--- src/rtl/nco_cfo_compensator_mc_if.sv ---
// Bundle of the I/Q stream (in and out) and the AXI4-Lite control port.
// No latency of its own; wires only.
// Handshake semantics are owned by the attached slave (the compensator).
interface nco_cfo_compensator_mc_if #(
    parameter int AXIS_DATA_WIDTH  = 96,
    parameter int AXIS_TUSER_WIDTH = 1
);
    logic [AXIS_DATA_WIDTH-1:0]  s_axis_tdata;
    logic [AXIS_TUSER_WIDTH-1:0] s_axis_tuser;
    logic                        s_axis_tvalid;
    logic                        s_axis_tlast;
    logic                        s_axis_tready;

    logic [AXIS_DATA_WIDTH-1:0]  m_axis_tdata;
    logic [AXIS_TUSER_WIDTH-1:0] m_axis_tuser;
    logic                        m_axis_tvalid;
    logic                        m_axis_tlast;
    logic                        m_axis_tready;

    logic        s_axi_awvalid;
    logic [3:0]  s_axi_awaddr;
    logic        s_axi_awready;
    logic        s_axi_wvalid;
    logic [31:0] s_axi_wdata;
    logic [3:0]  s_axi_wstrb;
    logic        s_axi_wready;
    logic        s_axi_bvalid;
    logic [1:0]  s_axi_bresp;
    logic        s_axi_bready;
    logic        s_axi_arvalid;
    logic [3:0]  s_axi_araddr;
    logic        s_axi_arready;
    logic        s_axi_rvalid;
    logic [31:0] s_axi_rdata;
    logic [1:0]  s_axi_rresp;
    logic        s_axi_rready;

    // Compensator side.
    modport slave (
        input  s_axis_tdata, s_axis_tuser, s_axis_tvalid, s_axis_tlast,
        output s_axis_tready,
        output m_axis_tdata, m_axis_tuser, m_axis_tvalid, m_axis_tlast,
        input  m_axis_tready,
        input  s_axi_awvalid, s_axi_awaddr, s_axi_wvalid, s_axi_wdata, s_axi_wstrb,
        input  s_axi_bready, s_axi_arvalid, s_axi_araddr, s_axi_rready,
        output s_axi_awready, s_axi_wready, s_axi_bvalid, s_axi_bresp,
        output s_axi_arready, s_axi_rvalid, s_axi_rdata, s_axi_rresp
    );

    // Stream source / sink and CPU side.
    modport master (
        output s_axis_tdata, s_axis_tuser, s_axis_tvalid, s_axis_tlast,
        input  s_axis_tready,
        input  m_axis_tdata, m_axis_tuser, m_axis_tvalid, m_axis_tlast,
        output m_axis_tready,
        output s_axi_awvalid, s_axi_awaddr, s_axi_wvalid, s_axi_wdata, s_axi_wstrb,
        output s_axi_bready, s_axi_arvalid, s_axi_araddr, s_axi_rready,
        input  s_axi_awready, s_axi_wready, s_axi_bvalid, s_axi_bresp,
        input  s_axi_arready, s_axi_rvalid, s_axi_rdata, s_axi_rresp
    );
endinterface

--- src/rtl/nco_cfo_compensator_mc.sv ---
// N-channel I/Q derotator by a shared NCO phase (x*e^-j0 or x*e^+j0), AXI-Lite controlled.
// Latency: m_axis_tvalid 2*N+2 cycles after accept; one beat per 2*N+3 cycles at best.
// Backpressure: one beat computing, one held; s_axis_tready low outside IDLE, nothing dropped.
module nco_cfo_compensator_mc #(
    parameter int WIDTH            = 12,
    parameter int NUM_CHANNELS     = 4,
    parameter int AXIS_DATA_WIDTH  = NUM_CHANNELS*2*WIDTH,
    parameter int AXIS_TUSER_WIDTH = 1,
    parameter int ACC_WIDTH        = 32,
    parameter int LUT_ADDR_WIDTH   = 8,
    parameter int LUT_DATA_WIDTH   = 16
) (
    input logic clk,
    input logic rst,
    nco_cfo_compensator_mc_if.slave io_bus
);
    localparam int  LUT_SIZE = 1 << LUT_ADDR_WIDTH;
    localparam int  F        = LUT_DATA_WIDTH - 1;
    localparam int  PW       = WIDTH + LUT_DATA_WIDTH;
    localparam int  SW       = PW + 1;
    localparam int  STEPS    = 2*NUM_CHANNELS;
    localparam int  STEP_W   = $clog2(STEPS);
    localparam int  IDXW     = $clog2(AXIS_DATA_WIDTH);
    localparam real PI       = 3.14159265358979323846;
    localparam logic signed [SW-1:0] RND  = SW'(1) <<< (F-1);
    localparam logic signed [SW-1:0] OMAX = (SW'(1) <<< (WIDTH-1)) - SW'(1);
    localparam logic signed [SW-1:0] OMIN = -(SW'(1) <<< (WIDTH-1));
    localparam logic [WIDTH-1:0]     WMAX = {1'b0, {(WIDTH-1){1'b1}}};
    localparam logic [WIDTH-1:0]     WMIN = {1'b1, {(WIDTH-1){1'b0}}};

    typedef enum logic [1:0] {IDLE, LUT, MUL, HOLD} state_t;
    state_t r_state, w_state_nxt;

    // Full-wave tables, scaled by 2^F-1 and truncated toward zero.
    logic signed [LUT_DATA_WIDTH-1:0] w_cos_tab [LUT_SIZE];
    logic signed [LUT_DATA_WIDTH-1:0] w_sin_tab [LUT_SIZE];
    for (genvar g = 0; g < LUT_SIZE; g++) begin : g_lut
        localparam real ANG   = 2.0 * PI * real'(g) / real'(LUT_SIZE);
        localparam real AMP   = real'((1 << F) - 1);
        localparam int  COS_V = $rtoi($cos(ANG) * AMP);
        localparam int  SIN_V = $rtoi($sin(ANG) * AMP);
        assign w_cos_tab[g] = LUT_DATA_WIDTH'(COS_V);
        assign w_sin_tab[g] = LUT_DATA_WIDTH'(SIN_V);
    end

    logic [31:0] r_inc, r_offset, r_sat_cnt, r_rdata;
    logic [2:0]  r_ctrl;
    logic        r_awready, r_bvalid, r_arready, r_rvalid;
    logic [ACC_WIDTH-1:0] r_acc;
    logic [AXIS_DATA_WIDTH-1:0]  r_dat, r_res, r_m_dat;
    logic [AXIS_TUSER_WIDTH-1:0] r_user, r_m_user;
    logic        r_last, r_conj, r_bypass, r_m_vld, r_m_last, r_s_tready;
    logic [LUT_ADDR_WIDTH-1:0] r_idx;
    logic signed [LUT_DATA_WIDTH-1:0] r_cos, r_sin;
    logic [STEP_W-1:0] r_step;

    logic        w_wr, w_rd, w_accept, w_sof, w_hold_go, w_sat_clr, w_sat_inc;
    logic        w_sel_im, w_sub, w_clip;
    logic [31:0] w_rd_val;
    logic [ACC_WIDTH-1:0] w_phase, w_phase_sum;
    logic [LUT_ADDR_WIDTH-1:0] w_idx;
    logic [IDXW-1:0] w_ch_base, w_rbase;
    logic signed [WIDTH-1:0] w_i, w_q, w_a0, w_a1;
    logic signed [PW-1:0] w_p0, w_p1;
    logic signed [SW-1:0] w_sum, w_rsum, w_rnd;
    logic [WIDTH-1:0] w_val;

    function automatic logic [31:0] strb_merge(input logic [31:0] old_v, input logic [31:0] new_v,
                                               input logic [3:0] strb);
        logic [31:0] v;
        v = old_v;
        for (int b = 0; b < 4; b++) if (strb[b]) v[8*b +: 8] = new_v[8*b +: 8];
        return v;
    endfunction

    assign w_wr      = r_awready && io_bus.s_axi_awvalid && io_bus.s_axi_wvalid;
    assign w_rd      = r_arready && io_bus.s_axi_arvalid;
    assign w_sat_clr = w_wr && (io_bus.s_axi_awaddr == 4'hC);
    assign w_accept  = (r_state == IDLE) && r_s_tready && io_bus.s_axis_tvalid;
    assign w_hold_go = (r_state == HOLD) && (!r_m_vld || io_bus.m_axis_tready);
    assign w_sof     = r_ctrl[2] && io_bus.s_axis_tuser[0];
    assign w_phase     = w_sof ? '0 : r_acc;
    assign w_phase_sum = w_phase + r_offset[ACC_WIDTH-1:0];
    assign w_idx       = LUT_ADDR_WIDTH'(w_phase_sum >> (ACC_WIDTH - LUT_ADDR_WIDTH));

    // Register read mux; misaligned or unmapped addresses read zero.
    always_comb begin
        w_rd_val = '0;
        case (io_bus.s_axi_araddr)
            4'h0:    w_rd_val = r_inc;
            4'h4:    w_rd_val = r_offset;
            4'h8:    w_rd_val = {29'b0, r_ctrl};
            4'hC:    w_rd_val = r_sat_cnt;
            default: w_rd_val = '0;
        endcase
    end

    // AXI-Lite handshakes and the control registers.
    always_ff @(posedge clk) begin
        if (rst) begin
            r_awready <= 1'b0; r_bvalid <= 1'b0; r_arready <= 1'b0; r_rvalid <= 1'b0;
            r_rdata <= '0; r_inc <= '0; r_offset <= '0; r_ctrl <= '0;
        end else begin
            r_awready <= !r_awready && io_bus.s_axi_awvalid && io_bus.s_axi_wvalid && !r_bvalid;
            r_arready <= !r_arready && io_bus.s_axi_arvalid && !r_rvalid;
            if (w_wr) r_bvalid <= 1'b1;
            else if (io_bus.s_axi_bready) r_bvalid <= 1'b0;
            if (w_rd) begin
                r_rvalid <= 1'b1;
                r_rdata  <= w_rd_val;
            end else if (io_bus.s_axi_rready) begin
                r_rvalid <= 1'b0;
            end
            if (w_wr) begin
                case (io_bus.s_axi_awaddr)
                    4'h0: r_inc    <= strb_merge(r_inc, io_bus.s_axi_wdata, io_bus.s_axi_wstrb);
                    4'h4: r_offset <= strb_merge(r_offset, io_bus.s_axi_wdata, io_bus.s_axi_wstrb);
                    4'h8: if (io_bus.s_axi_wstrb[0]) r_ctrl <= io_bus.s_axi_wdata[2:0];
                    default: ;
                endcase
            end
        end
    end

    // FSM state register.
    always_ff @(posedge clk) begin
        if (rst) r_state <= IDLE;
        else     r_state <= w_state_nxt;
    end

    // FSM next state: one beat walks IDLE -> LUT -> MUL (2 steps per channel) -> HOLD.
    always_comb begin
        w_state_nxt = r_state;
        case (r_state)
            IDLE:    if (w_accept) w_state_nxt = LUT;
            LUT:     w_state_nxt = MUL;
            MUL:     if (r_step == STEP_W'(STEPS-1)) w_state_nxt = HOLD;
            HOLD:    if (w_hold_go) w_state_nxt = IDLE;
            default: w_state_nxt = IDLE;
        endcase
    end

    // Even steps produce re (I*c, Q*s), odd steps im (Q*c, I*s) on the two shared multipliers.
    always_comb begin
        w_sel_im  = r_step[0];
        w_ch_base = IDXW'(int'(r_step >> 1) * 2 * WIDTH);
        w_rbase   = w_sel_im ? w_ch_base + IDXW'(WIDTH) : w_ch_base;
        w_i       = r_dat[w_ch_base +: WIDTH];
        w_q       = r_dat[w_ch_base + IDXW'(WIDTH) +: WIDTH];
        w_a0      = w_sel_im ? w_q : w_i;
        w_a1      = w_sel_im ? w_i : w_q;
        w_p0      = PW'(w_a0) * PW'(r_cos);
        w_p1      = PW'(w_a1) * PW'(r_sin);
        w_sub     = r_conj ^ w_sel_im;
        w_sum     = w_sub ? SW'(w_p0) - SW'(w_p1) : SW'(w_p0) + SW'(w_p1);
        w_rsum    = w_sum + RND;
        w_rnd     = w_rsum >>> F;
        w_clip    = (w_rnd > OMAX) || (w_rnd < OMIN);
        w_val     = w_clip ? ((w_rnd > OMAX) ? WMAX : WMIN) : w_rnd[WIDTH-1:0];
        w_sat_inc = (r_state == MUL) && !r_bypass && w_clip;
    end

    // Beat capture, phase accumulator, LUT lookup and per-step result write.
    always_ff @(posedge clk) begin
        if (rst) begin
            r_dat <= '0; r_user <= '0; r_last <= 1'b0; r_conj <= 1'b0; r_bypass <= 1'b0;
            r_idx <= '0; r_acc <= '0; r_step <= '0; r_cos <= '0; r_sin <= '0; r_res <= '0;
        end else begin
            if (w_accept) begin
                r_dat    <= io_bus.s_axis_tdata;
                r_user   <= io_bus.s_axis_tuser;
                r_last   <= io_bus.s_axis_tlast;
                r_conj   <= r_ctrl[0];
                r_bypass <= r_ctrl[1];
                r_idx    <= w_idx;
                r_acc    <= w_phase + r_inc[ACC_WIDTH-1:0];
                r_step   <= '0;
            end
            if (r_state == LUT) begin
                r_cos <= w_cos_tab[r_idx];
                r_sin <= w_sin_tab[r_idx];
            end
            if (r_state == MUL) begin
                r_step <= r_step + 1'b1;
                if (!r_bypass) r_res[w_rbase +: WIDTH] <= w_val;
            end
        end
    end

    // Saturation counter: sticks at all-ones; a CPU clear beats a same-cycle increment.
    always_ff @(posedge clk) begin
        if (rst || w_sat_clr)                   r_sat_cnt <= '0;
        else if (w_sat_inc && r_sat_cnt != '1)  r_sat_cnt <= r_sat_cnt + 32'd1;
    end

    // Output register: loaded from HOLD, kept stable until the sink takes it.
    always_ff @(posedge clk) begin
        if (rst) begin
            r_m_vld <= 1'b0; r_m_dat <= '0; r_m_user <= '0; r_m_last <= 1'b0; r_s_tready <= 1'b0;
        end else begin
            r_s_tready <= (w_state_nxt == IDLE);
            if (w_hold_go) begin
                r_m_vld  <= 1'b1;
                r_m_dat  <= r_bypass ? r_dat : r_res;
                r_m_user <= r_user;
                r_m_last <= r_last;
            end else if (io_bus.m_axis_tready) begin
                r_m_vld <= 1'b0;
            end
        end
    end

    assign io_bus.s_axis_tready = r_s_tready;
    assign io_bus.m_axis_tvalid = r_m_vld;
    assign io_bus.m_axis_tdata  = r_m_dat;
    assign io_bus.m_axis_tuser  = r_m_user;
    assign io_bus.m_axis_tlast  = r_m_last;
    assign io_bus.s_axi_awready = r_awready;
    assign io_bus.s_axi_wready  = r_awready;
    assign io_bus.s_axi_bvalid  = r_bvalid;
    assign io_bus.s_axi_bresp   = 2'b00;
    assign io_bus.s_axi_arready = r_arready;
    assign io_bus.s_axi_rvalid  = r_rvalid;
    assign io_bus.s_axi_rdata   = r_rdata;
    assign io_bus.s_axi_rresp   = 2'b00;
endmodule

--- src/flat_wrapper.sv ---
// flat-port wrapper written by rule: the top's interface ports become plain ports
module nco_cfo_compensator_mc_flat 
#(
    parameter int WIDTH            = 12,
    parameter int NUM_CHANNELS     = 4,
    parameter int AXIS_DATA_WIDTH  = NUM_CHANNELS*2*WIDTH,
    parameter int AXIS_TUSER_WIDTH = 1,
    parameter int ACC_WIDTH        = 32,
    parameter int LUT_ADDR_WIDTH   = 8,
    parameter int LUT_DATA_WIDTH   = 16
)
  (clk, rst, io_bus_s_axis_tdata, io_bus_s_axis_tuser, io_bus_s_axis_tvalid, io_bus_s_axis_tlast, io_bus_s_axis_tready, io_bus_m_axis_tdata, io_bus_m_axis_tuser, io_bus_m_axis_tvalid, io_bus_m_axis_tlast, io_bus_m_axis_tready, io_bus_s_axi_awvalid, io_bus_s_axi_awaddr, io_bus_s_axi_wvalid, io_bus_s_axi_wdata, io_bus_s_axi_wstrb, io_bus_s_axi_bready, io_bus_s_axi_arvalid, io_bus_s_axi_araddr, io_bus_s_axi_rready, io_bus_s_axi_awready, io_bus_s_axi_wready, io_bus_s_axi_bvalid, io_bus_s_axi_bresp, io_bus_s_axi_arready, io_bus_s_axi_rvalid, io_bus_s_axi_rdata, io_bus_s_axi_rresp);
  nco_cfo_compensator_mc_if #(.AXIS_DATA_WIDTH(AXIS_DATA_WIDTH), .AXIS_TUSER_WIDTH(AXIS_TUSER_WIDTH)) io_bus_i ();
  input logic clk;
  input logic rst;
  input wire logic [$bits(io_bus_i.s_axis_tdata)-1:0] io_bus_s_axis_tdata;
  input wire logic [$bits(io_bus_i.s_axis_tuser)-1:0] io_bus_s_axis_tuser;
  input wire logic [$bits(io_bus_i.s_axis_tvalid)-1:0] io_bus_s_axis_tvalid;
  input wire logic [$bits(io_bus_i.s_axis_tlast)-1:0] io_bus_s_axis_tlast;
  output wire logic [$bits(io_bus_i.s_axis_tready)-1:0] io_bus_s_axis_tready;
  output wire logic [$bits(io_bus_i.m_axis_tdata)-1:0] io_bus_m_axis_tdata;
  output wire logic [$bits(io_bus_i.m_axis_tuser)-1:0] io_bus_m_axis_tuser;
  output wire logic [$bits(io_bus_i.m_axis_tvalid)-1:0] io_bus_m_axis_tvalid;
  output wire logic [$bits(io_bus_i.m_axis_tlast)-1:0] io_bus_m_axis_tlast;
  input wire logic [$bits(io_bus_i.m_axis_tready)-1:0] io_bus_m_axis_tready;
  input wire logic [$bits(io_bus_i.s_axi_awvalid)-1:0] io_bus_s_axi_awvalid;
  input wire logic [$bits(io_bus_i.s_axi_awaddr)-1:0] io_bus_s_axi_awaddr;
  input wire logic [$bits(io_bus_i.s_axi_wvalid)-1:0] io_bus_s_axi_wvalid;
  input wire logic [$bits(io_bus_i.s_axi_wdata)-1:0] io_bus_s_axi_wdata;
  input wire logic [$bits(io_bus_i.s_axi_wstrb)-1:0] io_bus_s_axi_wstrb;
  input wire logic [$bits(io_bus_i.s_axi_bready)-1:0] io_bus_s_axi_bready;
  input wire logic [$bits(io_bus_i.s_axi_arvalid)-1:0] io_bus_s_axi_arvalid;
  input wire logic [$bits(io_bus_i.s_axi_araddr)-1:0] io_bus_s_axi_araddr;
  input wire logic [$bits(io_bus_i.s_axi_rready)-1:0] io_bus_s_axi_rready;
  output wire logic [$bits(io_bus_i.s_axi_awready)-1:0] io_bus_s_axi_awready;
  output wire logic [$bits(io_bus_i.s_axi_wready)-1:0] io_bus_s_axi_wready;
  output wire logic [$bits(io_bus_i.s_axi_bvalid)-1:0] io_bus_s_axi_bvalid;
  output wire logic [$bits(io_bus_i.s_axi_bresp)-1:0] io_bus_s_axi_bresp;
  output wire logic [$bits(io_bus_i.s_axi_arready)-1:0] io_bus_s_axi_arready;
  output wire logic [$bits(io_bus_i.s_axi_rvalid)-1:0] io_bus_s_axi_rvalid;
  output wire logic [$bits(io_bus_i.s_axi_rdata)-1:0] io_bus_s_axi_rdata;
  output wire logic [$bits(io_bus_i.s_axi_rresp)-1:0] io_bus_s_axi_rresp;
  assign io_bus_i.s_axis_tdata = io_bus_s_axis_tdata;
  assign io_bus_i.s_axis_tuser = io_bus_s_axis_tuser;
  assign io_bus_i.s_axis_tvalid = io_bus_s_axis_tvalid;
  assign io_bus_i.s_axis_tlast = io_bus_s_axis_tlast;
  assign io_bus_s_axis_tready = io_bus_i.s_axis_tready;
  assign io_bus_m_axis_tdata = io_bus_i.m_axis_tdata;
  assign io_bus_m_axis_tuser = io_bus_i.m_axis_tuser;
  assign io_bus_m_axis_tvalid = io_bus_i.m_axis_tvalid;
  assign io_bus_m_axis_tlast = io_bus_i.m_axis_tlast;
  assign io_bus_i.m_axis_tready = io_bus_m_axis_tready;
  assign io_bus_i.s_axi_awvalid = io_bus_s_axi_awvalid;
  assign io_bus_i.s_axi_awaddr = io_bus_s_axi_awaddr;
  assign io_bus_i.s_axi_wvalid = io_bus_s_axi_wvalid;
  assign io_bus_i.s_axi_wdata = io_bus_s_axi_wdata;
  assign io_bus_i.s_axi_wstrb = io_bus_s_axi_wstrb;
  assign io_bus_i.s_axi_bready = io_bus_s_axi_bready;
  assign io_bus_i.s_axi_arvalid = io_bus_s_axi_arvalid;
  assign io_bus_i.s_axi_araddr = io_bus_s_axi_araddr;
  assign io_bus_i.s_axi_rready = io_bus_s_axi_rready;
  assign io_bus_s_axi_awready = io_bus_i.s_axi_awready;
  assign io_bus_s_axi_wready = io_bus_i.s_axi_wready;
  assign io_bus_s_axi_bvalid = io_bus_i.s_axi_bvalid;
  assign io_bus_s_axi_bresp = io_bus_i.s_axi_bresp;
  assign io_bus_s_axi_arready = io_bus_i.s_axi_arready;
  assign io_bus_s_axi_rvalid = io_bus_i.s_axi_rvalid;
  assign io_bus_s_axi_rdata = io_bus_i.s_axi_rdata;
  assign io_bus_s_axi_rresp = io_bus_i.s_axi_rresp;
  nco_cfo_compensator_mc #(.WIDTH(WIDTH), .NUM_CHANNELS(NUM_CHANNELS), .AXIS_DATA_WIDTH(AXIS_DATA_WIDTH), .AXIS_TUSER_WIDTH(AXIS_TUSER_WIDTH), .ACC_WIDTH(ACC_WIDTH), .LUT_ADDR_WIDTH(LUT_ADDR_WIDTH), .LUT_DATA_WIDTH(LUT_DATA_WIDTH)) u_core (.clk(clk), .rst(rst), .io_bus(io_bus_i));
endmodule
--- config.mk ---
export PLATFORM = asap7
export DESIGN_NAME = nco_cfo_compensator_mc_flat
export DESIGN_NICKNAME = d
export VERILOG_FILES = /design/src/rtl/nco_cfo_compensator_mc_if.sv /design/src/rtl/nco_cfo_compensator_mc.sv /design/src/flat_wrapper.sv
export SDC_FILE = /design/constraint.sdc
export NUM_CORES = 2
export LEC_CHECK = 0
export ABC_AREA = 1
export BUFFER_PORTS_ARGS = -buffer_cell BUFx2_ASAP7_75t_R
export CORE_AREA = 1 1 49.4 49.6
export CORNER = TC
export DETAILED_ROUTE_END_ITERATION = 8
export DIE_AREA = 0 0 50.4 50.6
export GPL_TIMING_DRIVEN = 0
export PLACE_DENSITY_LB_ADDON = 0.05
export SYNTH_ARGS = -nofsm -noshare
export SYNTH_HDL_FRONTEND = slang
export SYNTH_SLANG_ARGS = --single-unit
--- constraint.sdc ---
# times in ps, capacitances in fF
create_clock -name clk -period 1260 [get_ports clk]
set_input_delay 126 -clock clk [delete_from_list [all_inputs] [get_ports clk]]
set_output_delay 126 -clock clk [all_outputs]
set_load 5 [all_outputs]
==> metrics.txt <==
Num CTS Buffers=30; design area=between 700 and 800 um^2; Final Hold Fails=0; failing checks=negative setup slack; clock latency at the later pin of the worst-skew pair=roughly 95 ps; Top Family by Delay on Critical Path=simple AND/OR/NAND/NOR gates; Async SR Flop Fraction=0%; register bit total from synthesis=about 510; H-tree Lvls=1; first-pass GRT wire length=around 34000 um; Core Region=between 2000 and 2500 um^2; clk slew on worst S/H paths=17 ps; placed insts=around 7000; Largest stage delay, worst path=around 67 ps; Max Slew Vio Count=0; hold_sp=u_core.r_sat_cnt[31]$_SDFFE_PP0P_; max_slew headroom=~42%; minimum clock period=1471 ps; chip width=between 50 and 60 um; multi-input logic area=between 400 and 500 um^2; Cell variety after synth=48; vias in the first global route=49072; r2r setup slk=-211 ps; Port Buffer Count=287; Final HPWL DP=about 20000 um; io pins=292; Setup CP Type=reg2reg; Seq/Total Area, Yosys=about a fifth; antenna cells=0; Fillers=about 12000; Worst-Margin Slew=184 ps; drt wl/cell=between 3 and 4 um; worst hold-check path type=reg2reg; Buf+Inv Stages, Crit Path=14; Placed Area=between 700 and 800 um^2; crit path capture type=register; most common cell after layout, fill and taps aside=INVx1; setup_tns=-24771 ps; worst min-delay path endpoint=u_core.r_sat_cnt[31]$_SDFFE_PP0P_; CP Launch Type=register; data arrival time of the critical path=1545 ps; Area growth, synth to finish=11.4%; Max Fclk=between 600 and 700 MHz; gpl congestion=a little over 0.6; DIE HEIGHT=50.6 um; Initial Util=between 20% and 30%; crit share post-route=117%; Sequential Area=148 um^2; DR iter-0 viols=roughly 1100; YS warnings=1; CP Data Required Time=approximately 1300 ps; maximum capacitance violations=0; row count=about 180; clk_skew=approximately 12 ps; commonest cells after routing, fill and taps aside=INVx1 (1142), NOR2x1 (692), BUFx2 (574); Final Worst Setup Slack=-211 ps; syn_area_per_cell=0.112 um^2; Die ar.=between 2000 and 3000 um^2; main flop type after synthesis=DFFHQNx1; Antenna Nets Post-Route=0; Root Driver=BUFx16f; critical path peak fanout=8; GRT Total Usage=a little under an eighth; via-per-instance ratio=around 7.7; setup-violating endpoint count in the final report=about 130; pwr dens=2730 nW/um^2; final WL=24800 um; largest net degree at the start of global routing=22; Non-Filler Instances=around 7300; layout cell share with drive strength beyond 1=33.2%; CP max stage cell=FAx1; Hold Path Depth=1; status=finished, violations left; r2r worst-path depth=55; synthesized instance count=between 6000 and 7000; fin nets=7263; Crit Reg-Reg Startpoint=u_core.r_step[1]$_SDFFE_PP0P_; vias=55788; VDD IR-drop max=between 0.0015 and 0.002 V; drt drc=0; gr ovfl total=0; RSZ-0062 raised after global routing=yes; Syn Std Cell Area=around 700 um^2; Clock Path Buffers=3; static leakage=about 0.79 uW; Reg2Reg Capture Point=u_core.r_res[30]$_SDFFE_PP0P_; CTS sink count=roughly 510; CTS tree=built; drt pass-1 iters=6
[worst max-delay path by stage]
stage                                              from                                end  slack (ps)  depth (start not counted)
final                     u_core.r_step[1]$_SDFFE_PP0P_      u_core.r_res[30]$_SDFFE_PP0P_        -211                         55
after global routing      u_core.r_step[1]$_SDFFE_PP0P_      u_core.r_res[31]$_SDFFE_PP0P_        -268                         49
after CTS                 u_core.r_step[1]$_SDFFE_PP0P_      u_core.r_res[89]$_SDFFE_PP0P_        -223                         54
after detailed placement  u_core.r_step[1]$_SDFFE_PP0P_      u_core.r_res[47]$_SDFFE_PP0P_        -376                         52
after global placement    u_core.r_step[1]$_SDFFE_PP0P_      u_core.r_res[47]$_SDFFE_PP0P_        -373                         52
after floorplan           u_core.r_step[1]$_SDFFE_PP0P_  u_core.r_sat_cnt[10]$_SDFFE_PP0P_        -129                         53
[synth_stat cells (all sizes together), types with 198 or more instances]
| master | n | share of area (%) |
|---|---|---|
| NOR2 | 720 | 9.1 |
| AOI21 | 350 | 5.9 |
| INV | 1170 | 7.4 |
| AO21 | 485 | 6.1 |
| DFFHQN | 508 | 21 |
| NAND2 | 452 | 5.7 |
| FA | 320 | 9.4 |
| OAI21 | 198 | 3.3 |
| BUF | 341 | 3.8 |
| OA21 | 430 | 6.3 |
| XOR2 | 224 | 5.2 |
| AND2 | 295 | 3.7 |
| OA211 | 218 | 3.6 |
[power by group]
group	total [uW]	switching (uW)	internal [uW]	leakage, uW
combinational	1150	695	459	0.657
sequential	518	13.9	504	0.112
clock	447	185	262	0.0242
[repair_timing]
item | in CTS | in global routing
gates resized for setup | 126 | 66
pin swaps | 129 | 139
endpoints found under the hold margin | 0 | 0
setup buffers | 115 | 99
gates cloned | 8 | 1
hold buffers | 0 | 0
setup endpoints to repair | 128 | 128
[flip-flops by register name, summed over array words and instances (netlist names), 2 cells and up]
| register | cells |
|---|---|
| u_core.r_dat | 96 |
| u_core.r_acc | 32 |
| u_core.r_offset | 32 |
| u_core.io_bus.m_axis_tdata | 96 |
| u_core.r_idx | 8 |
| u_core.r_sin | 16 |
| u_core.io_bus.s_axi_rdata | 32 |
| u_core.r_sat_cnt | 32 |
| u_core.r_state | 2 |
| u_core.r_inc | 32 |
| u_core.r_step | 3 |
| u_core.r_ctrl | 3 |
| u_core.r_cos | 16 |
| u_core.r_res | 96 |
[cells by family (layout without fill, tap and decap cells)]
logic type | after synthesis | in the layout | synth area share [%]
other cells | 1 | 4 | 0.00627
xor+xnor | 264 | 264 | 6.07
flops | 508 | 508 | 21.2
buf+inv | 1511 | 2068 | 11.2
fa+ha+maj | 331 | 331 | 9.57
compound gates | 1846 | 1846 | 28.6
simple gates | 1792 | 1792 | 23.4
[stage by stage]
step	setup WS, ps	utilization [%]	total power (uW)	hold slack (ps)
after global routing	-268	33.3	2190	46.6
after detailed placement	-376	31.4	1510	53.1
after floorplan	-129	-	1320	51.4
after CTS	-223	32.8	2060	35.9
final	-211	33.3	2120	53.3
after global placement	-373	31.4	1510	53.0
[area by class of cell]
type	count	area share, %
plain buffers	340	3.86
clock buffers	46	1.91
clock inverters	7	0.0751
inverters	1170	6.68
multi-input cells	4233	61.3
flip-flops and latches	508	19.1
well taps	448	1.68
tie cells	4	0.0225
repair buffers	505	5.43
[metal layers]
layer	track usage (%)	up-vias	routed length [um]
M7	0	-	0
M6	0	0	0
M5	1.02	0	342
M4	2.28	261	1630
M3	23.6	2442	12200
M2	27.7	32728	10600
M1	-	20357	-
(Power assumes the default switching activity.)
